## config.mk

```make
export PLATFORM = ihp-sg13g2
export DESIGN_NAME = instr_prefetch_buffer
export DESIGN_NICKNAME = d
export VERILOG_FILES = /design/src/rtl/instr_prefetch_buffer.sv
export SDC_FILE = /design/constraint.sdc
export NUM_CORES = 1
export LEC_CHECK = 0
export BUFFER_PORTS_ARGS = -buffer_cell sg13g2_buf_2
export CORE_MARGIN = 20
export CORE_UTILIZATION = 59
export DETAILED_ROUTE_END_ITERATION = 10
export GPL_TIMING_DRIVEN = 0
export PLACE_DENSITY = 0.83
export SYNTH_ARGS = -nofsm -noshare
export SYNTH_HDL_FRONTEND = slang
export SYNTH_SLANG_ARGS = --single-unit
```

## constraint.sdc

```tcl
create_clock -name clk_i -period 1.5 [get_ports clk_i]
set_input_delay 0.225 -clock clk_i [delete_from_list [all_inputs] [get_ports clk_i]]
set_output_delay 0.225 -clock clk_i [all_outputs]
set_load 0.01 [all_outputs]
```

## src/rtl/instr_prefetch_buffer.sv

```systemverilog
// Instruction prefetch buffer: issues sequential word fetches over a req/gnt/rvalid bus
// and queues {instr, pc} pairs for the core, flushing on execute-stage redirects.
module instr_prefetch_buffer #(
    parameter int unsigned DEPTH           = 4,
    parameter int unsigned MAX_OUTSTANDING = 2,
    parameter logic [31:0] RESET_PC        = 32'h0000_0000
) (
    input  logic        clk_i,
    input  logic        rst_n_i,
    input  logic        redirect_i,
    input  logic [31:0] redirect_pc_i,
    input  logic        ready_i,
    output logic        valid_o,
    output logic [31:0] instr_o,
    output logic [31:0] pc_o,
    output logic        imem_req_o,
    output logic [31:0] imem_addr_o,
    input  logic        imem_gnt_i,
    input  logic        imem_rvalid_i,
    input  logic [31:0] imem_rdata_i
);
    localparam int unsigned PW  = $clog2(DEPTH);
    localparam int unsigned CW  = $clog2(DEPTH + 1);
    localparam int unsigned OW  = $clog2(MAX_OUTSTANDING + 1);
    localparam int unsigned QW  = (MAX_OUTSTANDING > 1) ? $clog2(MAX_OUTSTANDING) : 1;
    localparam logic [31:0] NOP = 32'h0000_0013;

    typedef enum logic [0:0] {RUN, DRAIN} state_t;

    typedef struct packed {
        logic [31:0] instr;
        logic [31:0] pc;
    } entry_t;

    state_t        state, state_next;
    logic          started;
    logic [31:0]   fetch_addr;
    logic [OW-1:0] outstanding, outstanding_next;
    logic [OW-1:0] discard, discard_next;

    entry_t        fifo [DEPTH];
    logic [PW-1:0] rd_ptr, wr_ptr;
    logic [CW-1:0] count;

    // PCs of granted-but-unreturned requests, consumed in order as responses arrive
    logic [31:0]   pcq [MAX_OUTSTANDING];
    logic [QW-1:0] pcq_rd, pcq_wr;

    logic grant, resp, push, pop, room;

    function automatic logic [QW-1:0] pcq_inc(input logic [QW-1:0] idx);
        return (idx == QW'(MAX_OUTSTANDING - 1)) ? '0 : idx + 1'b1;
    endfunction

    // Space is reserved for every in-flight response, so a push can never overflow
    assign room = (32'(count) + 32'(outstanding) < DEPTH) &&
                  (32'(outstanding) < MAX_OUTSTANDING);

    always_comb begin
        imem_req_o = 1'b0;
        if (state == RUN)
            imem_req_o = started && room;
    end

    assign grant            = imem_req_o & imem_gnt_i;
    assign resp             = imem_rvalid_i & (outstanding != '0);
    assign push             = resp & (discard == '0) & ~redirect_i;
    assign pop              = valid_o & ready_i & ~redirect_i;
    assign outstanding_next = outstanding + OW'(grant) - OW'(resp);

    always_ff @(posedge clk_i or negedge rst_n_i) begin
        if (!rst_n_i)
            state <= RUN;
        else
            state <= state_next;
    end

    // A same-edge grant is already stale and a same-edge response already consumed
    always_comb begin
        state_next   = state;
        discard_next = discard;
        if (resp && (discard != '0))
            discard_next = discard - 1'b1;
        case (state)
            RUN: begin
                if (redirect_i) begin
                    discard_next = outstanding_next;
                    if (outstanding_next != '0)
                        state_next = DRAIN;
                end
            end
            DRAIN: begin
                if (discard_next == '0)
                    state_next = RUN;
            end
            default: state_next = RUN;
        endcase
    end

    always_ff @(posedge clk_i or negedge rst_n_i) begin
        if (!rst_n_i) begin
            started     <= 1'b0;
            fetch_addr  <= RESET_PC;
            outstanding <= '0;
            discard     <= '0;
            pcq_rd      <= '0;
            pcq_wr      <= '0;
            for (int i = 0; i < int'(MAX_OUTSTANDING); i++)
                pcq[i] <= '0;
        end else begin
            started     <= 1'b1;
            outstanding <= outstanding_next;
            discard     <= discard_next;
            if (redirect_i)
                fetch_addr <= redirect_pc_i & 32'hFFFF_FFFC;
            else if (grant)
                fetch_addr <= fetch_addr + 32'd4;
            if (grant) begin
                pcq[pcq_wr] <= fetch_addr;
                pcq_wr      <= pcq_inc(pcq_wr);
            end
            if (resp)
                pcq_rd <= pcq_inc(pcq_rd);
        end
    end

    always_ff @(posedge clk_i or negedge rst_n_i) begin
        if (!rst_n_i) begin
            rd_ptr <= '0;
            wr_ptr <= '0;
            count  <= '0;
            for (int i = 0; i < int'(DEPTH); i++)
                fifo[i] <= '{instr: NOP, pc: 32'h0};
        end else if (redirect_i) begin
            rd_ptr <= wr_ptr;
            count  <= '0;
        end else begin
            if (push) begin
                fifo[wr_ptr] <= '{instr: imem_rdata_i, pc: pcq[pcq_rd]};
                wr_ptr       <= wr_ptr + 1'b1;
            end
            if (pop)
                rd_ptr <= rd_ptr + 1'b1;
            count <= count + CW'(push) - CW'(pop);
        end
    end

    assign valid_o     = (count != '0);
    assign instr_o     = valid_o ? fifo[rd_ptr].instr : NOP;
    assign pc_o        = valid_o ? fifo[rd_ptr].pc : 32'h0;
    assign imem_addr_o = fetch_addr;

endmodule
```

## ihp-sg13g2_excerpts/config.mk

```make
# From ihp-sg13g2/config.mk (excerpt)
# A value set with ?= is a default, which the design's own settings replace.
export DONT_USE_CELLS += \
sg13g2_lgcp_1 \
sg13g2_sighold \
sg13g2_slgcp_1 \
sg13g2_dfrbp_2
export IO_PLACER_V ?= Metal2
export IO_PLACER_H ?= Metal3
export CORE_MARGIN ?= 17.5
export PLACE_DENSITY ?= 0.65
export MIN_ROUTING_LAYER    ?= Metal2
export MAX_ROUTING_LAYER    ?= Metal5
```

## ihp-sg13g2_excerpts/tech.lef

```lef
# From ihp-sg13g2/lef/sg13g2_tech.lef (excerpt)
LAYER Metal1
  TYPE ROUTING ;
  DIRECTION HORIZONTAL ;
  PITCH 0.42 ;
  WIDTH 0.16 ;
END Metal1
LAYER Metal2
  TYPE ROUTING ;
  DIRECTION VERTICAL ;
  PITCH 0.48 ;
  WIDTH 0.20 ;
END Metal2
LAYER Metal3
  TYPE ROUTING ;
  DIRECTION HORIZONTAL ;
  PITCH 0.42 ;
  WIDTH 0.20 ;
END Metal3
LAYER Metal4
  TYPE ROUTING ;
  DIRECTION VERTICAL ;
  PITCH 0.48 ;
  WIDTH 0.20 ;
END Metal4
LAYER Metal5
  TYPE ROUTING ;
  DIRECTION HORIZONTAL ;
  PITCH 0.42 ;
  WIDTH 0.20 ;
END Metal5
# From ihp-sg13g2/lef/sg13g2_stdcell.lef (excerpt)
SITE CoreSite
  CLASS CORE ;
  SIZE 0.48 BY 3.78 ;
END CoreSite
```

## ihp-sg13g2_excerpts/setRC.tcl

```tcl
# From ihp-sg13g2/setRC.tcl (excerpt)
# kohm/um and pF/um, for estimates until the routed wires are extracted.
set_layer_rc -layer Metal2 -resistance 2.53519E-03 -capacitance 1.69121E-04
set_layer_rc -layer Metal3 -resistance 1.54329E-03 -capacitance 1.82832E-04
set_layer_rc -layer Metal4 -resistance 6.31424E-04 -capacitance 1.66454E-04
set_layer_rc -layer Metal5 -resistance 6.84051E-04 -capacitance 8.57431E-05
set_wire_rc -signal -resistance 2.07259E-03 -capacitance 1.73072E-04
set_wire_rc -clock -resistance 2.48603E-03 -capacitance 1.44812E-04
```

## ihp-sg13g2_excerpts/cells.lib

```liberty
/* Parts of the Liberty data used for synthesis and timing (excerpt, values as in the source). It
   holds, for a selection of cell families, the type with the most instances after synthesis of the
   first run. It also covers part of the worst setup path after layout of the first run. Some of
   that path's arcs have their delay table, with only the index points near the path's slews and
   loads. Further tables are examples, with their first few index points only. Everything else is
   left out. */
/* ihp-sg13g2/lib/sg13g2_stdcell_typ_1p20V_25C.lib */
library (sg13g2_stdcell_typ_1p20V_25C) {
  delay_model : table_lookup;
  capacitive_load_unit (1,pf);
  leakage_power_unit : "1pW";
  time_unit : "1ns";
  voltage_unit : "1V";
  nom_temperature : 25;
  nom_voltage : 1.2;
  operating_conditions (sg13g2_stdcell_typ_1p20V_25C) {
    process : 1;
    temperature : 25;
    voltage : 1.2;
  }
  power_lut_template (POWER_7x7ds1) {
    variable_1 : input_transition_time;
    variable_2 : total_output_net_capacitance;
  }
  lu_table_template (TIMING_DELAY_7x7ds1) {
    variable_1 : input_net_transition;
    variable_2 : total_output_net_capacitance;
  }
  power_lut_template (passive_POWER_7x1ds1) {
    variable_1 : input_transition_time;
  }
  cell (sg13g2_buf_2) {
    area : 9.072;
    pin (X) {
      direction : "output";
      function : "A";
      max_capacitance : 0.6;
      timing () {
        related_pin : "A";
        timing_sense : positive_unate;
        timing_type : combinational;
        cell_fall (TIMING_DELAY_7x7ds1) {
          index_1 ("0.0186, 0.0966");
          index_2 ("0.001, 0.0468");
          values ( \
            "0.0610477, 0.122568", \
            "0.0973287, 0.160149" \
          );
        }
      }
    }
    pin (A) {
      direction : "input";
      capacitance : 0.00261926;
      rise_capacitance : 0.002663;
      fall_capacitance : 0.00257552;
    }
  }
  cell (sg13g2_dfrbpq_1) {
    area : 48.9888;
    cell_leakage_power : 510.516;
    pin (Q) {
      direction : "output";
      function : "IQ";
      max_capacitance : 0.3;
    }
    pin (CLK) {
      direction : "input";
      capacitance : 0.00276968;
      rise_capacitance : 0.00296935;
      fall_capacitance : 0.00253673;
      internal_power () {
        rise_power (passive_POWER_7x1ds1) {
          index_1 ("0.0186, 0.0966");
          values ( \
            "0.0110468, 0.0106605" \
          );
        }
      }
    }
    pin (D) {
      direction : "input";
      capacitance : 0.00141962;
      rise_capacitance : 0.00140953;
      fall_capacitance : 0.00142972;
    }
    pin (RESET_B) {
      direction : "input";
      capacitance : 0.00508666;
      rise_capacitance : 0.00509659;
      fall_capacitance : 0.00507838;
    }
    ff (IQ,IQN) {
      clear : "RESET_B'";
      clocked_on : "CLK";
      next_state : "D";
    }
  }
  cell (sg13g2_dfrbpq_2) {
    area : 50.8032;
    pin (Q) {
      direction : "output";
      function : "IQ";
      max_capacitance : 0.6;
      timing () {
        related_pin : "CLK";
        timing_sense : non_unate;
        timing_type : rising_edge;
        cell_rise (TIMING_DELAY_7x7ds1) {
          index_1 ("0.0186, 0.0966");
          index_2 ("0.001, 0.0468");
          values ( \
            "0.167479, 0.239245", \
            "0.205028, 0.276785" \
          );
        }
      }
    }
    pin (CLK) {
      direction : "input";
      capacitance : 0.00277906;
      rise_capacitance : 0.00297907;
      fall_capacitance : 0.00254571;
    }
    pin (D) {
      direction : "input";
      capacitance : 0.00142328;
      rise_capacitance : 0.00141333;
      fall_capacitance : 0.00143324;
    }
    pin (RESET_B) {
      direction : "input";
      capacitance : 0.00513072;
      rise_capacitance : 0.00514108;
      fall_capacitance : 0.00512209;
    }
    ff (IQ,IQN) {
      clear : "RESET_B'";
      clocked_on : "CLK";
      next_state : "D";
    }
  }
  cell (sg13g2_mux2_1) {
    area : 18.144;
    cell_leakage_power : 246.339;
    pin (X) {
      direction : "output";
      function : "(!S*A0)+(S*A1)";
      max_capacitance : 0.3;
      internal_power () {
        related_pin : "S";
        rise_power (POWER_7x7ds1) {
          index_1 ("0.0186, 0.0966");
          index_2 ("0.001, 0.0234, 0.039");
          values ( \
            "0.00907677, 0.00945737, 0.00948487", \
            "0.00898543, 0.00934673, 0.00940513" \
          );
        }
      }
    }
    pin (A0) {
      direction : "input";
      capacitance : 0.00278055;
      rise_capacitance : 0.00282301;
      fall_capacitance : 0.00273808;
    }
    pin (A1) {
      direction : "input";
      capacitance : 0.00288461;
      rise_capacitance : 0.0029269;
      fall_capacitance : 0.00284232;
    }
    pin (S) {
      direction : "input";
      capacitance : 0.00505031;
      rise_capacitance : 0.00509659;
      fall_capacitance : 0.00500403;
    }
  }
  cell (sg13g2_nand2_1) {
    area : 7.2576;
    cell_leakage_power : 81.2456;
    pin (Y) {
      direction : "output";
      function : "!(A*B)";
      max_capacitance : 0.3;
    }
    pin (A) {
      direction : "input";
      capacitance : 0.00288593;
      rise_capacitance : 0.00292764;
      fall_capacitance : 0.00284422;
    }
    pin (B) {
      direction : "input";
      capacitance : 0.00297812;
      rise_capacitance : 0.00309603;
      fall_capacitance : 0.0028602;
    }
  }
  cell (sg13g2_nand2b_1) {
    area : 9.072;
    pin (Y) {
      direction : "output";
      function : "!(!A_N*B)";
      max_capacitance : 0.3;
      timing () {
        related_pin : "B";
        timing_sense : negative_unate;
        timing_type : combinational;
        cell_fall (TIMING_DELAY_7x7ds1) {
          index_1 ("0.0186, 0.0966");
          index_2 ("0.001, 0.0234, 0.039");
          values ( \
            "0.0378554, 0.132506, 0.196462", \
            "0.0611691, 0.167966, 0.232847" \
          );
        }
      }
    }
    pin (A_N) {
      direction : "input";
      capacitance : 0.00224218;
      rise_capacitance : 0.0022721;
      fall_capacitance : 0.00221226;
    }
    pin (B) {
      direction : "input";
      capacitance : 0.00302537;
      rise_capacitance : 0.00314371;
      fall_capacitance : 0.00290704;
    }
  }
  cell (sg13g2_nor4_2) {
    area : 21.7728;
    pin (Y) {
      direction : "output";
      function : "!(A+B+C+D)";
      max_capacitance : 0.6;
      timing () {
        related_pin : "C";
        timing_sense : negative_unate;
        timing_type : combinational;
        cell_rise (TIMING_DELAY_7x7ds1) {
          index_1 ("0.0186, 0.0966");
          index_2 ("0.001, 0.0468");
          values ( \
            "0.0914896, 0.366506", \
            "0.115165, 0.392629" \
          );
        }
      }
    }
    pin (A) {
      direction : "input";
      capacitance : 0.00575888;
      rise_capacitance : 0.00569235;
      fall_capacitance : 0.0058254;
    }
    pin (B) {
      direction : "input";
      capacitance : 0.00571716;
      rise_capacitance : 0.00569981;
      fall_capacitance : 0.0057345;
    }
    pin (C) {
      direction : "input";
      capacitance : 0.00567206;
      rise_capacitance : 0.00570015;
      fall_capacitance : 0.00564397;
    }
    pin (D) {
      direction : "input";
      capacitance : 0.00553397;
      rise_capacitance : 0.00571868;
      fall_capacitance : 0.00534926;
    }
  }
  cell (sg13g2_o21ai_1) {
    area : 9.072;
    pin (Y) {
      direction : "output";
      function : "!((A1+A2)*B1)";
      max_capacitance : 0.3;
      timing () {
        related_pin : "A1";
        timing_sense : negative_unate;
        timing_type : combinational;
        cell_rise (TIMING_DELAY_7x7ds1) {
          index_1 ("0.0186, 0.0966, 0.174");
          index_2 ("0.001, 0.0234");
          values ( \
            "0.0668415, 0.223627", \
            "0.0953483, 0.256032", \
            "0.113884, 0.283765" \
          );
        }
      }
      timing () {
        related_pin : "A2";
        timing_sense : negative_unate;
        timing_type : combinational;
        cell_fall (TIMING_DELAY_7x7ds1) {
          index_1 ("0.0186, 0.0966, 0.174");
          index_2 ("0.001, 0.0234, 0.039");
          values ( \
            "0.0393224, 0.133673, 0.19786", \
            "0.0625656, 0.168741, 0.233757", \
            "0.0752713, 0.197652, 0.26575" \
          );
        }
      }
    }
    pin (A1) {
      direction : "input";
      capacitance : 0.00337155;
      rise_capacitance : 0.00346418;
      fall_capacitance : 0.00327892;
    }
    pin (A2) {
      direction : "input";
      capacitance : 0.0033406;
      rise_capacitance : 0.00352754;
      fall_capacitance : 0.00315366;
    }
    pin (B1) {
      direction : "input";
      capacitance : 0.00320963;
      rise_capacitance : 0.00329962;
      fall_capacitance : 0.00311964;
    }
  }
}
```

Cells and area after synthesis of the first run, for the excerpt's cell types
{ "synth_cell_usage": {"columns": ["cell", "count", "total_area_um2"], "rows": [
  ["dfrbpq_1", 353, 17293.0],
  ["mux2_1", 174, 3157.1],
  ["nand2_1", 149, 1081.4],
  ["o21ai_1", 142, 1288.2],
  ["buf_2", 46, 417.3],
  ["nand2b_1", 4, 36.3],
  ["nor4_2", 2, 43.5],
  ["other types (29)", 459, 6299.5],
  ["all cells", 1329, 29616.3]
]} }

Cell delays on the worst setup path of the routed design of the first run
Loads are pin plus wire capacitance. Wire resistance can move a delay away from a plain table lookup.
{ "layout_path_start": {"path_kind": "register to register", "launch_clk_at_ns": 0.3224} }
{ "layout_path_arcs": {"columns": ["cell", "arc", "edges", "wire_delay_in_ns", "input_transition_ns", "output_load_pF", "cell_delay_ns"], "rows": [
  ["dfrbpq_2", "CLK -> Q", "rise -> rise", 0.0000, 0.0263, 0.0237, 0.2064],
  ["o21ai_1", "A2 -> Y", "rise -> fall", 0.0006, 0.0598, 0.0054, 0.0714],
  ["buf_2", "A -> X", "fall -> fall", 0.0000, 0.0516, 0.0281, 0.1126],
  ["nor4_2", "C -> Y", "fall -> rise", 0.0007, 0.0555, 0.0173, 0.2010],
  ["buf_2", "A -> X", "rise -> rise", 0.0004, 0.1992, 0.0142, 0.1444],
  ["nand2b_1", "B -> Y", "rise -> fall", 0.0002, 0.0458, 0.0051, 0.0641],
  ["buf_2", "A -> X", "fall -> fall", 0.0000, 0.0471, 0.0214, 0.1018],
  ["buf_8", "A -> X", "fall -> fall", 0.0004, 0.0452, 0.0242, 0.0838],
  ["buf_16", "A -> X", "fall -> fall", 0.0004, 0.0250, 0.0797, 0.0795],
  ["buf_16", "A -> X", "fall -> fall", 0.0005, 0.0299, 0.0346, 0.0744],
  ["buf_16", "A -> X", "fall -> fall", 0.0006, 0.0226, 0.0524, 0.0737],
  ["o21ai_1", "A1 -> Y", "fall -> rise", 0.0011, 0.0254, 0.0146, 0.1649]
]} }
{ "layout_capture": {"arrival_time_ns": 1.7057, "required_ns": 1.6559, "slack_ns": -0.0498} }

==> summary.txt, run 1 <==
R2r setup slk: -0.05 ns
Router iterations before antenna repair: 5
Row cnt: 58
Slew Limit Headroom: 86.7%
Tap cells: 0
Worst Path Arrival: 1.71 ns
Routed Antenna Nets: 0
Most common flop cell mapped by yosys: dfrbpq_1
Failing checks: negative setup slack
Actual slew at the worst max-slew pin: 0.334 ns
First-pass GRT wire length: 97800 um
I/O pin total: 168
Skew final: 0.0128 ns
PortBufs: 160
Fraction of layout cells with a size suffix above 1: 23.7%
Chip height: 264 um
Worst slack, placed: -0.649 ns
Core area: 49000 um2
Post-DP HPWL: 45500 um
Worst flop-to-flop path endpoint: fifo[144]$_DFFE_PN0P_
Crit path cell chain: o21ai_1 -> buf_2 -> nor4_2 -> buf_2 -> nand2b_1 -> buf_2 -> buf_8 -> buf_16 -> buf_16 -> buf_16 -> o21ai_1
Register area share after synthesis: 58.4%
CTS buffer count: 54
Crit path max-delay cell type: dfrbpq_2
Crit Path Class: flop to flop
Crit path max fanout: 8
Largest net degree at the start of global routing: 9
H-tree levels: 3
Final setup margin: -0.0498 ns
Worst-Skew Late Latency: 0.33 ns
Cells on worst reg2reg path: 11
RSZ-0062 raised after global routing: yes
Pleak: 1.16 uW
Slowest stage delay, CP: 0.21 ns
Max Slew Vio Count: 0
Count of state elements after synthesis: 353
RD Place Congestion: 0.526
Iteration-0 DRC count of the detailed router: 1023
Mapped Area: 29600 um2
Worst-path clk slew: 0.03 ns
Power Density: 1030 nW/um2
# hold bufs at CTS: 0
Hold Startpoint: redirect_pc_i[27]
Die Width: 264 um
Final WL: 71600 um
Critical path required time: 1.66 ns
Min Tclk post-route: 1.55 ns
Min-delay worst type: input port to flop
CTS tree: done
Drc violations: 0
Post-DR wirelength/cell: 41.4 um
Number of antenna diodes: 0
Final setup violating endpoints: 7
Max-cap violations: 0
Family with the most delay on the worst path: buffers and inverters
R2r startpoint: outstanding[1]$_DFF_PN0_
WHS Path Cells: 3
Syn. warnings: 1
Max-fanout violation count: 0
WL Metal3: 28000 um
Deepest clock path buffer count: 3
Drt via density: 7.43
Yosys cell types: 36
Final Core Density: 75.2%
Area of the die: 69700 um2
Initial Utilization: 60.4%
Layout area overhead: 24.6%
VDD IR-drop max: 17400 uV
Mapped Avg Cell Area: 22.3 um2
Setup TNS Final: -0.149 ns
Number of global-route vias before repair: 12534
GRT Total Usage: 12.1%
Crit. End Element: flop
GR Overflow Total: 0
Max Clk Rate: 645 MHz
Final hold viol count: 0
CTS root buf: buf_8
Wire length on Metal4: 5920 um
Tcrit/Tclk final: 103%
Buffers & Inverters on Critical Path: 7
Initial antenna violation count: 0
Fin nets: 1799
Total vias in the final route: 12866
Status: complete, but fails checks
Final Cell Area: 36900 um2
Placed Instance Area: 32200 um2
CP startpoint kind: flop
Metal2 Wirelength: 37600 um
Post-Syn Instances: 1329
Worst Hold Path EP: imem_addr_o[27]$_DFFE_PN0P_
Worst Setup SP: outstanding[1]$_DFF_PN0_
CTS Sinks: 353
-- cell families after synthesis --
| kind of cell | count (synthesis) | synth area share [%] |
|---|---|---|
| flops | 353 | 58.4 |
| compound gates | 214 | 6.62 |
| buf+inv | 127 | 4.15 |
| xor+xnor | 37 | 1.81 |
| simple gates | 360 | 10.3 |
| mux | 236 | 18.6 |
| other cells | 2 | 0.0490 |
-- per-layer routing --
layer	up-vias	part of all wire (%)	track usage, %
Metal5	-	0.098	0
Metal4	12	8.3	0.923
Metal3	750	39	17.3
Metal2	6287	52	32.0
Metal1	5817	-	-
-- worst reg2reg max path, delay by kind of cell (launching register included) --
family	cells	stage delay, ns
buf+inv	7	0.65
compound gates	2	0.24
simple gates	2	0.26
flops	1	0.21
-- worst max path at each step --
stage                                        to  slack, ns  cells past startpoint
final                     fifo[144]$_DFFE_PN0P_      -0.05                     11
after global routing      fifo[132]$_DFFE_PN0P_      -0.11                     11
after CTS                              pc_o[20]      -0.01                      7
after detailed placement   fifo[57]$_DFFE_PN0P_      -0.65                     10
after global placement    fifo[236]$_DFFE_PN0P_      -3.20                      1
after floorplan            fifo[53]$_DFFE_PN0P_       0.28                      8
-- area by class of cell --
class	instances	area [um2]
sequential	353	17300
fill	1630	12100
multi-input combinational	847	11200
timing repair buffer	350	4260
clock buffer	58	2430
buffer	111	1640
inverter	7	38.1
tie	5	36.3
clock inverter	1	5.44
-- power by group --
group | switching, uW | total [uW] | internal (uW)
Clock | 2880 | 8050 | 5160
Sequential | 1580 | 19600 | 18000
Combinational | 4590 | 10400 | 5850
-- per-stage QoR --
step                      power, uW  instances  hold slack (ns)
after floorplan               25000       1332            0.262
after detailed placement      27700       1643            0.275
after CTS                     36800       1715           0.0422
after global placement        27200       1492            0.271
after global routing          39200       1732           0.0415
final                         38100       1732           0.0642
-- synthesized netlist by cell type (2+ instances only) --
library cell  instances  area [um2]
buf_16                2        90.7
and4_1                5        72.6
dfrbpq_1            353       17300
a22oi_1               3        32.5
nor2b_1              37         336
inv_1                 7        38.1
nor3_1                5        45.4
nand3_1              11        99.8
a21oi_1              66         599
nand2b_1              4        36.3
buf_4                13         189
nor4_2                2        43.5
buf_2                46         417
mux4_1               62        2360
and3_1                5        63.5
xnor2_1              14         203
mux2_1              174        3160
nand4_1              18         196
buf_8                 4        94.3
nor2_1               38         276
nand2_1             149        1080
buf_1                55         399
nand2_2               2        21.8
a21o_1                2        25.4
xor2_1               23         334
o21ai_1             142        1290
and2_1               71         644
nor4_1                8        87.1
-- what timing repair did --
action                     in CTS  in global routing
resized for setup             201                 94
setup endpoints to repair     353                289
pin swaps                      21                 21
setup buffers                  19                 21
cloned                          0                  0
-- flip-flops by register name (all words and copies together), names as in the netlist, 2 cells and up --
signal,flops
fifo,248
pcq,60
imem_addr_o,30
count,3
discard,2
outstanding,2
rd_ptr,2
wr_ptr,2
-- cells in the final DEF (no fill, tap or decap), drive strengths merged --
cell | synthesis | layout
tielo | 1 | 4
and4 | 5 | 5
nor2b | 38 | 38
nand2 | 151 | 151
nor2 | 38 | 38
or3 | 1 | 1
or4 | 1 | 1
nand3b | 1 | 1
xnor2 | 14 | 14
nand4 | 18 | 18
tiehi | 1 | 1
and3 | 5 | 5
mux4 | 62 | 62
o21ai | 142 | 142
a21oi | 66 | 66
a221oi | 1 | 1
nor3 | 5 | 5
inv | 7 | 8
nand3 | 11 | 11
a21o | 2 | 2
nor4 | 10 | 10
buf | 120 | 519
and2 | 71 | 71
or2 | 1 | 1
mux2 | 174 | 174
xor2 | 23 | 23
a22oi | 3 | 3
nand2b | 4 | 4
dfrbpq | 353 | 353
Power figures use the tool's default switching activity.
==> run 2, diff against run 1 <==
--- a/config.mk
+++ b/config.mk
@@ -7,10 +7,11 @@
 export LEC_CHECK = 0
 export BUFFER_PORTS_ARGS = -buffer_cell sg13g2_buf_2
 export CORE_MARGIN = 20
-export CORE_UTILIZATION = 59
+export CORE_UTILIZATION = 60
 export DETAILED_ROUTE_END_ITERATION = 10
 export GPL_TIMING_DRIVEN = 0
-export PLACE_DENSITY = 0.83
+export PLACE_DENSITY = 0.84
+export SLEW_MARGIN = 5
 export SYNTH_ARGS = -nofsm -noshare
 export SYNTH_HDL_FRONTEND = slang
 export SYNTH_SLANG_ARGS = --single-unit
==> constraint.sdc (replaced) <==
create_clock -name clk_i -period 2 [get_ports clk_i]
set_input_delay 0.3 -clock clk_i [delete_from_list [all_inputs] [get_ports clk_i]]
set_output_delay 0.3 -clock clk_i [all_outputs]
set_load 0.01 [all_outputs]
==> run 2 against run 1 <==
Against the previous run: clock skew down 0.0063 ns; core utilization decreased by 3.7 points; highest routed layer unchanged; total power decreased by 30%; count of clock-buffer cells in the layout stayed put; clock power down 27%; critical path depth down 1; non-clock buffer count decreased by 28; sequential share of layout area up 2.8 points; critical path type unchanged; the run now ends clean.
==> summary.txt, run 2 (synthesis gave the netlist of run 1 again) <==
Most frequent cells in the layout: 353 x dfrbpq_1, 222 x buf_2, 183 x buf_1 (was 344 x dfrbpq_1, 208 x buf_2, 174 x mux2_1)
NetSw: 5960 uW (was 9050 uW)
Post-DR wirelength/cell: 35.4 um (was 41.4 um)
Crit Path Class: flop to flop (unchanged)
Core area: 48600 um2 (was 49000 um2)
Status: finished clean (was complete, but fails checks)
WL Metal3: 25500 um (was 28000 um)
Row cnt: 58 (unchanged)
Min-delay worst type: input port to flop (unchanged)
Chip height: 262 um (was 264 um)
Deepest clock path buffer count: 3 (unchanged)
Drt via density: 6.93 (was 7.43)
Worst-Skew Late Latency: 0.32 ns (was 0.33 ns)
Max Slew Vio Count: 0 (unchanged)
Reg with most FFs: fifo (unchanged)
Final setup violating endpoints: 0 (was 7)
Iteration-0 DRC count of the detailed router: 708 (was 1023)
Die Width: 262 um (was 264 um)
CTS root buf: buf_8 (unchanged)
Max Clk Rate: 529 MHz (was 645 MHz)
Crit path max fanout: 8 (unchanged)
Internal: 20900 uW (was 29100 uW)
# hold bufs at CTS: 0 (unchanged)
Layout area overhead: 17.3% (was 24.6%)
Initial Utilization: 60.9% (was 60.4%)
Number of antenna diodes: 0 (unchanged)
Total vias in the final route: 11801 (was 12866)
CP startpoint kind: flop (unchanged)
I/O pin total: 168 (unchanged)
Largest net degree at the start of global routing: 11 (was 9)
Tcrit/Tclk final: 94.5% (was 103%)
Max-cap violations: 0 (unchanged)
Comb power frac: 23.7% (was 27.4%)
Commonest non-fill, non-tap cell in the layout: dfrbpq_1 (unchanged)
Actual slew at the worst max-slew pin: 0.316 ns (was 0.334 ns)
Final Core Density: 71.5% (was 75.2%)
RSZ-0062 raised after global routing: no (was yes)
H-tree levels: 3 (unchanged)
Metal2 Wirelength: 32000 um (was 37600 um)
CTS Sinks: 353 (unchanged)
Power Density: 771 nW/um2 (was 1030 nW/um2)
Slew Limit Headroom: 87.4% (was 86.7%)
Router iterations before antenna repair: 5 (unchanged)
Worst Path Arrival: 2.08 ns (was 1.71 ns)
Min Tclk post-route: 1.89 ns (was 1.55 ns)
Fraction of layout cells with a size suffix above 1: 18.4% (was 23.7%)
Pleak: 1.17 uW (was 1.16 uW)
Skew final: 0.00652 ns (was 0.0128 ns)
Crit. End Element: flop (unchanged)
First-pass GRT wire length: 90700 um (was 97800 um)
Fin nets: 1771 (was 1799)
GRT Total Usage: 11.3% (was 12.1%)
Routed Antenna Nets: 0 (unchanged)
Clock network power share: 22.0% (was 21.1%)
Tap cells: 0 (unchanged)
Area of the die: 68700 um2 (was 69700 um2)
Initial antenna violation count: 0 (unchanged)
VDD IR-drop max: 12100 uV (was 17400 uV)
Post-DP HPWL: 45200 um (was 45500 um)
Pwr Total: 26800 uW (was 38100 uW)
Worst-path clk slew: 0.03 ns (about the same)
Drc violations: 0 (unchanged)
Sequential share of power: 54.3% (was 51.5%)
Max-fanout violation count: 0 (unchanged)
Final hold viol count: 0 (unchanged)
PortBufs: 160 (unchanged)
Wire length on Metal4: 2770 um (was 5920 um)
Critical path required time: 2.19 ns (was 1.66 ns)
CTS buffer count: 54 (unchanged)
CTS tree: done (unchanged)
RD Place Congestion: 0.532 (was 0.526)
Number of global-route vias before repair: 12197 (was 12534)
Max reg flops: 248 (unchanged)
Switching share of power: 22.2% (was 23.8%)
GR Overflow Total: 0 (unchanged)
Final WL: 60400 um (was 71600 um)
run 2: changes by cell type in the layout (fill, tap and decap cells not counted), sizes merged:
cell  delta
buf     -28
run 2: area by class of cell:
| class | instances | area [um2] |
|---|---|---|
| buffer | 118 | 1180 |
| clock buffer | 58 | 2430 |
| clock inverter | 1 | 5.44 |
| fill | 1883 | 13900 |
| inverter | 7 | 38.1 |
| multi-input combinational | 847 | 11100 |
| sequential | 353 | 17300 |
| tie | 5 | 36.3 |
| timing repair buffer | 315 | 2690 |
run 2: worst paths after layout:
check / start / end / slack, ns / cells after the start
max in group asynchronous: rst_n_i / fifo[38]$_DFFE_PN0P_ / 0.67 / 6
setup reg to reg: outstanding[0]$_DFF_PN0_ / fifo[221]$_DFFE_PN0P_ / 0.11 / 10
setup / recovery: outstanding[0]$_DFF_PN0_ / fifo[221]$_DFFE_PN0P_ / 0.11 / 10
hold reg to reg: pcq[24]$_DFFE_PN0P_ / pcq[24]$_DFFE_PN0P_ / 0.28 / 2
hold / removal: redirect_pc_i[27] / imem_addr_o[27]$_DFFE_PN0P_ / 0.14 / 3
min in group asynchronous: rst_n_i / pcq[63]$_DFFE_PN0P_ / 0.39 / 2
run 2: what timing repair did:
item,CTS,global route
pin swaps,1,2
setup buffers,3,1
gates resized for setup,26,10
cloned,0,0
setup endpoints to repair,79,73
run 2: power groups by stage:
| stage | combinational [uW] | clock, uW | sequential [uW] |
|---|---|---|---|
| 6_report | 6360 | 5900 | 14500 |
| 3_5_place_dp | 6200 | 0 | 14600 |
| 5_1_grt | 6870 | 6130 | 14700 |
| 2_1_floorplan | 4530 | 0 | 14200 |
| 3_3_place_gp | 5770 | 0 | 14600 |
| 4_1_cts | 6330 | 5900 | 14500 |
run 2: layer usage:
metal | track usage (%) | share of wire, %
Metal2 | 29.0 | 53
Metal5 | 0 | 0.061
Metal4 | 0.662 | 4.6
Metal3 | 16.9 | 42
run 2: critical path: stages (launching register included):
cell      delay, ns
dfrbpq_1       0.24
o21ai_1        0.17
nor4_2         0.26
nor2b_1        0.16
buf_2          0.15
buf_8          0.10
buf_2          0.16
buf_4          0.14
buf_1          0.21
nor2_1         0.09
a21oi_1        0.08
run 2: per-stage QoR:
stage | std cells | instance area (um2) | worst slack (ns) | setup TNS [ns] | hold WS, ns
global route | 1704 | 34800 | 0.0203 | 0 | 0.106
floorplan | 1332 | 29600 | 0.709 | 0 | 0.262
detailed placement | 1642 | 32200 | -0.219 | -4.46 | 0.276
global placement | 1492 | 31100 | -2.71 | -890.70 | 0.271
finish | 1704 | 34800 | 0.110 | 0 | 0.142
CTS | 1702 | 34700 | 0.00414 | 0 | 0.120
==> run 3, diff against run 2 <==
--- a/config.mk
+++ b/config.mk
@@ -10,7 +10,7 @@
 export CORE_UTILIZATION = 60
 export DETAILED_ROUTE_END_ITERATION = 10
 export GPL_TIMING_DRIVEN = 0
-export PLACE_DENSITY = 0.84
+export PLACE_DENSITY_LB_ADDON = 0.25
 export SLEW_MARGIN = 5
 export SYNTH_ARGS = -nofsm -noshare
 export SYNTH_HDL_FRONTEND = slang
==> run 3 against run 2 <==
Against the previous run: die area unchanged; total power decreased by 0.19%; sequential share of layout area about the same; non-clock buffer count increased by 2; routed wire length decreased by 0.69%; first-iteration DRC count decreased by 18%; count of clock-buffer cells in the layout unchanged; clock skew increased by 0.0038 ns; largest cell class unchanged; highest routed layer is now Metal4.
==> summary.txt, run 3 (synthesis gave the netlist of run 1 again) <==
CTS buffer count: 54 (unchanged)
GR Overflow Total: 0 (unchanged)
Post-DR wirelength/cell: 35.1 um (was 35.4 um)
Worst flop-to-flop path endpoint: fifo[214]$_DFFE_PN0P_ (was fifo[221]$_DFFE_PN0P_)
Status: finished clean (unchanged)
R2r startpoint: discard[0]$_DFF_PN0_ (was outstanding[0]$_DFF_PN0_)
Total vias in the final route: 11558 (was 11801)
Power Density: 769 nW/um2 (was 771 nW/um2)
Min Tclk post-route: 1.91 ns (was 1.89 ns)
VDD IR-drop max: 20600 uV (was 12100 uV)
Crit path top cell by count: buf_2 (unchanged)
Drt via density: 6.77 (was 6.93)
Setup TNS Final: 0 ns (unchanged)
Max Clk Rate: 522 MHz (was 529 MHz)
Final WL: 59900 um (was 60400 um)
Fraction of layout cells with a size suffix above 1: 18.2% (was 18.4%)
Max-cap violations: 0 (unchanged)
Metal2 Wirelength: 31700 um (was 32000 um)
Fillcell total: 1984 (was 1883)
Layout area overhead: 17.4% (was 17.3%)
Max Slew Vio Count: 0 (unchanged)
Reg with most FFs: fifo (unchanged)
Final hold viol count: 0 (unchanged)
Min-delay worst type: input port to flop (unchanged)
H-tree levels: 3 (unchanged)
Commonest non-fill, non-tap cell in the layout: dfrbpq_1 (unchanged)
Actual slew at the worst max-slew pin: 0.314 ns (was 0.316 ns)
Chip height: 262 um (unchanged)
Tap cells: 0 (unchanged)
CTS Sinks: 353 (unchanged)
Sequential share of power: 54.2% (was 54.3%)
PortBufs: 160 (unchanged)
CTS tree: done (unchanged)
Routed Antenna Nets: 0 (unchanged)
Clock network power share: 22.1% (was 22.0%)
Slew Limit Headroom: 87.5% (was 87.4%)
Cells on worst reg2reg path: 12 (was 10)
Critical Path End: fifo[214]$_DFFE_PN0P_ (was fifo[221]$_DFFE_PN0P_)
Pwr Total: 26800 uW (about the same)
CP startpoint kind: flop (unchanged)
I/O pin total: 168 (unchanged)
Fin Hold WS: 0.147 ns (was 0.142 ns)
Tcrit/Tclk final: 95.7% (was 94.5%)
Number of antenna diodes: 0 (unchanged)
Placed Cells: 1643 (was 1642)
Post-DP HPWL: 44900 um (was 45200 um)
Max reg flops: 248 (unchanged)
Deepest clock path buffer count: 3 (unchanged)
Core area: 48600 um2 (unchanged)
Internal: 20900 uW (about the same)
Multi-input gate area: 11100 um2 (unchanged)
Most frequent cells in the layout: 353 x dfrbpq_1, 219 x buf_2, 188 x buf_1 (was 353 x dfrbpq_1, 222 x buf_2, 183 x buf_1)
Crit Path Class: flop to flop (unchanged)
Largest net degree at the start of global routing: 9 (was 11)
CTS root buf: buf_8 (unchanged)
Final setup margin: 0.0860 ns (was 0.110 ns)
Worst-Skew Late Latency: 0.32 ns (about the same)
Critical path required time: 2.18 ns (was 2.19 ns)
Die Width: 262 um (unchanged)
Crit. End Element: flop (unchanged)
Worst Path Arrival: 2.10 ns (was 2.08 ns)
Fin nets: 1773 (was 1771)
Fin cells: 1706 (was 1704)
Critical path depth: 12 (was 10)
Crit path max-delay cell type: dfrbpq_1 (was nor4_2)
Worst Setup SP: discard[0]$_DFF_PN0_ (was outstanding[0]$_DFF_PN0_)
Sequential cell area: 17300 um2 (unchanged)
R2r setup slk: 0.09 ns (was 0.11 ns)
Pleak: 1.15 uW (was 1.17 uW)
Initial antenna violation count: 0 (unchanged)
Worst slack, placed: -0.276 ns (was -0.219 ns)
Crit path cell chain: or2_1 -> buf_2 -> nor4_2 -> buf_2 -> nor2b_1 -> buf_2 -> buf_8 -> buf_2 -> buf_4 -> buf_1 -> nor2_1 -> a21oi_1 (was o21ai_1 -> nor4_2 -> nor2b_1 -> buf_2 -> buf_8 -> buf_2 -> buf_4 -> buf_1 -> nor2_1 -> a21oi_1)
Row cnt: 58 (unchanged)
Buffers & Inverters on Critical Path: 7 (was 5)
WL Metal3: 26100 um (was 25500 um)
Slowest stage delay, CP: 0.21 ns (was 0.26 ns)
Worst-path clk slew: 0.03 ns (about the same)
Max-fanout violation count: 0 (unchanged)
Initial Utilization: 60.9% (unchanged)
Family with the most delay on the worst path: buffers and inverters (unchanged)
GRT Total Usage: 11.2% (was 11.3%)
Router iterations before antenna repair: 4 (was 5)
Comb power frac: 23.7% (about the same)
Drc violations: 0 (unchanged)
Number of global-route vias before repair: 12293 (was 12197)
NetSw: 5900 uW (was 5960 uW)
Switching share of power: 22.1% (was 22.2%)
RD Place Congestion: 0.528 (was 0.532)
Skew final: 0.0103 ns (was 0.00652 ns)
Wire length on Metal4: 2070 um (was 2770 um)
Iteration-0 DRC count of the detailed router: 578 (was 708)
Area of the die: 68700 um2 (unchanged)
First-pass GRT wire length: 90600 um (was 90700 um)
Final setup violating endpoints: 0 (unchanged)
Crit path max fanout: 8 (unchanged)
## run 3: changes by cell type in the layout (fill, tap and decap cells not counted)
cell	before	now
buf_1	183	188
buf_2	222	219
buf_4	20	19
buf_8	15	16
## run 3: layer usage
metal	global-route usage [%]	part of all wire [%]	vias to the layer above
Metal2	28.2	53	5592
Metal4	0.555	3.5	0
Metal5	0	0	-
Metal1	-	-	5748
Metal3	17.4	44	218
## run 3: through the flow
stage | util (%) | area [um2]
2_1_floorplan | - | 29600
3_3_place_gp | 63.9 | 31100
3_5_place_dp | 66.2 | 32200
4_1_cts | 71.4 | 34700
5_1_grt | 71.5 | 34800
6_report | 71.5 | 34800
## run 3: how the worst min path moves through the flow
stage               cells after the start                     endpoint                  start
CTS                                     3  imem_addr_o[27]$_DFFE_PN0P_      redirect_pc_i[27]
detailed placement                      2        fifo[151]$_DFFE_PN0P_  fifo[151]$_DFFE_PN0P_
global route                            3  imem_addr_o[27]$_DFFE_PN0P_      redirect_pc_i[27]
global placement                        2         fifo[11]$_DFFE_PN0P_   fifo[11]$_DFFE_PN0P_
finish                                  3  imem_addr_o[16]$_DFFE_PN0P_      redirect_pc_i[16]
floorplan                               2        fifo[100]$_DFFE_PN1P_  fifo[100]$_DFFE_PN1P_
## run 3: cell type report
| cell class | instances | share of cell area, % |
|---|---|---|
| tie | 5 | 0.104 |
| clock inverter | 1 | 0.0157 |
| timing repair buffer | 317 | 7.78 |
| sequential | 353 | 49.7 |
| clock buffer | 58 | 7.00 |
| buffer | 118 | 3.39 |
| inverter | 7 | 0.110 |
| multi-input combinational | 847 | 31.9 |
## run 3: what timing repair did
action / in CTS / in global routing
setup endpoints to repair: 72 / 69
gates resized for setup: 25 / 5
pin swaps: 0 / 3
endpoints found under the hold margin: 0 / 0
hold buffers: 0 / 0
setup buffers: 0 / 6
## run 3: worst register-to-register path, stage delays in order, from the launching register on
cell and delay, ns:
dfrbpq_1 0.21, or2_1 0.12, buf_2 0.11, nor4_2 0.14, buf_2 0.14, nor2b_1 0.11, buf_2 0.14, buf_8 0.10
buf_2 0.18, buf_4 0.15, buf_1 0.21, nor2_1 0.09, a21oi_1 0.09
## run 3: power by group through the flow
stage	Combinational [uW]	Clock [uW]	Sequential, uW
after detailed placement	6210	0	14600
final	6340	5910	14500
after global placement	5800	0	14600
after CTS	6300	5920	14500
after floorplan	4530	0	14200
after global routing	6840	6160	14700
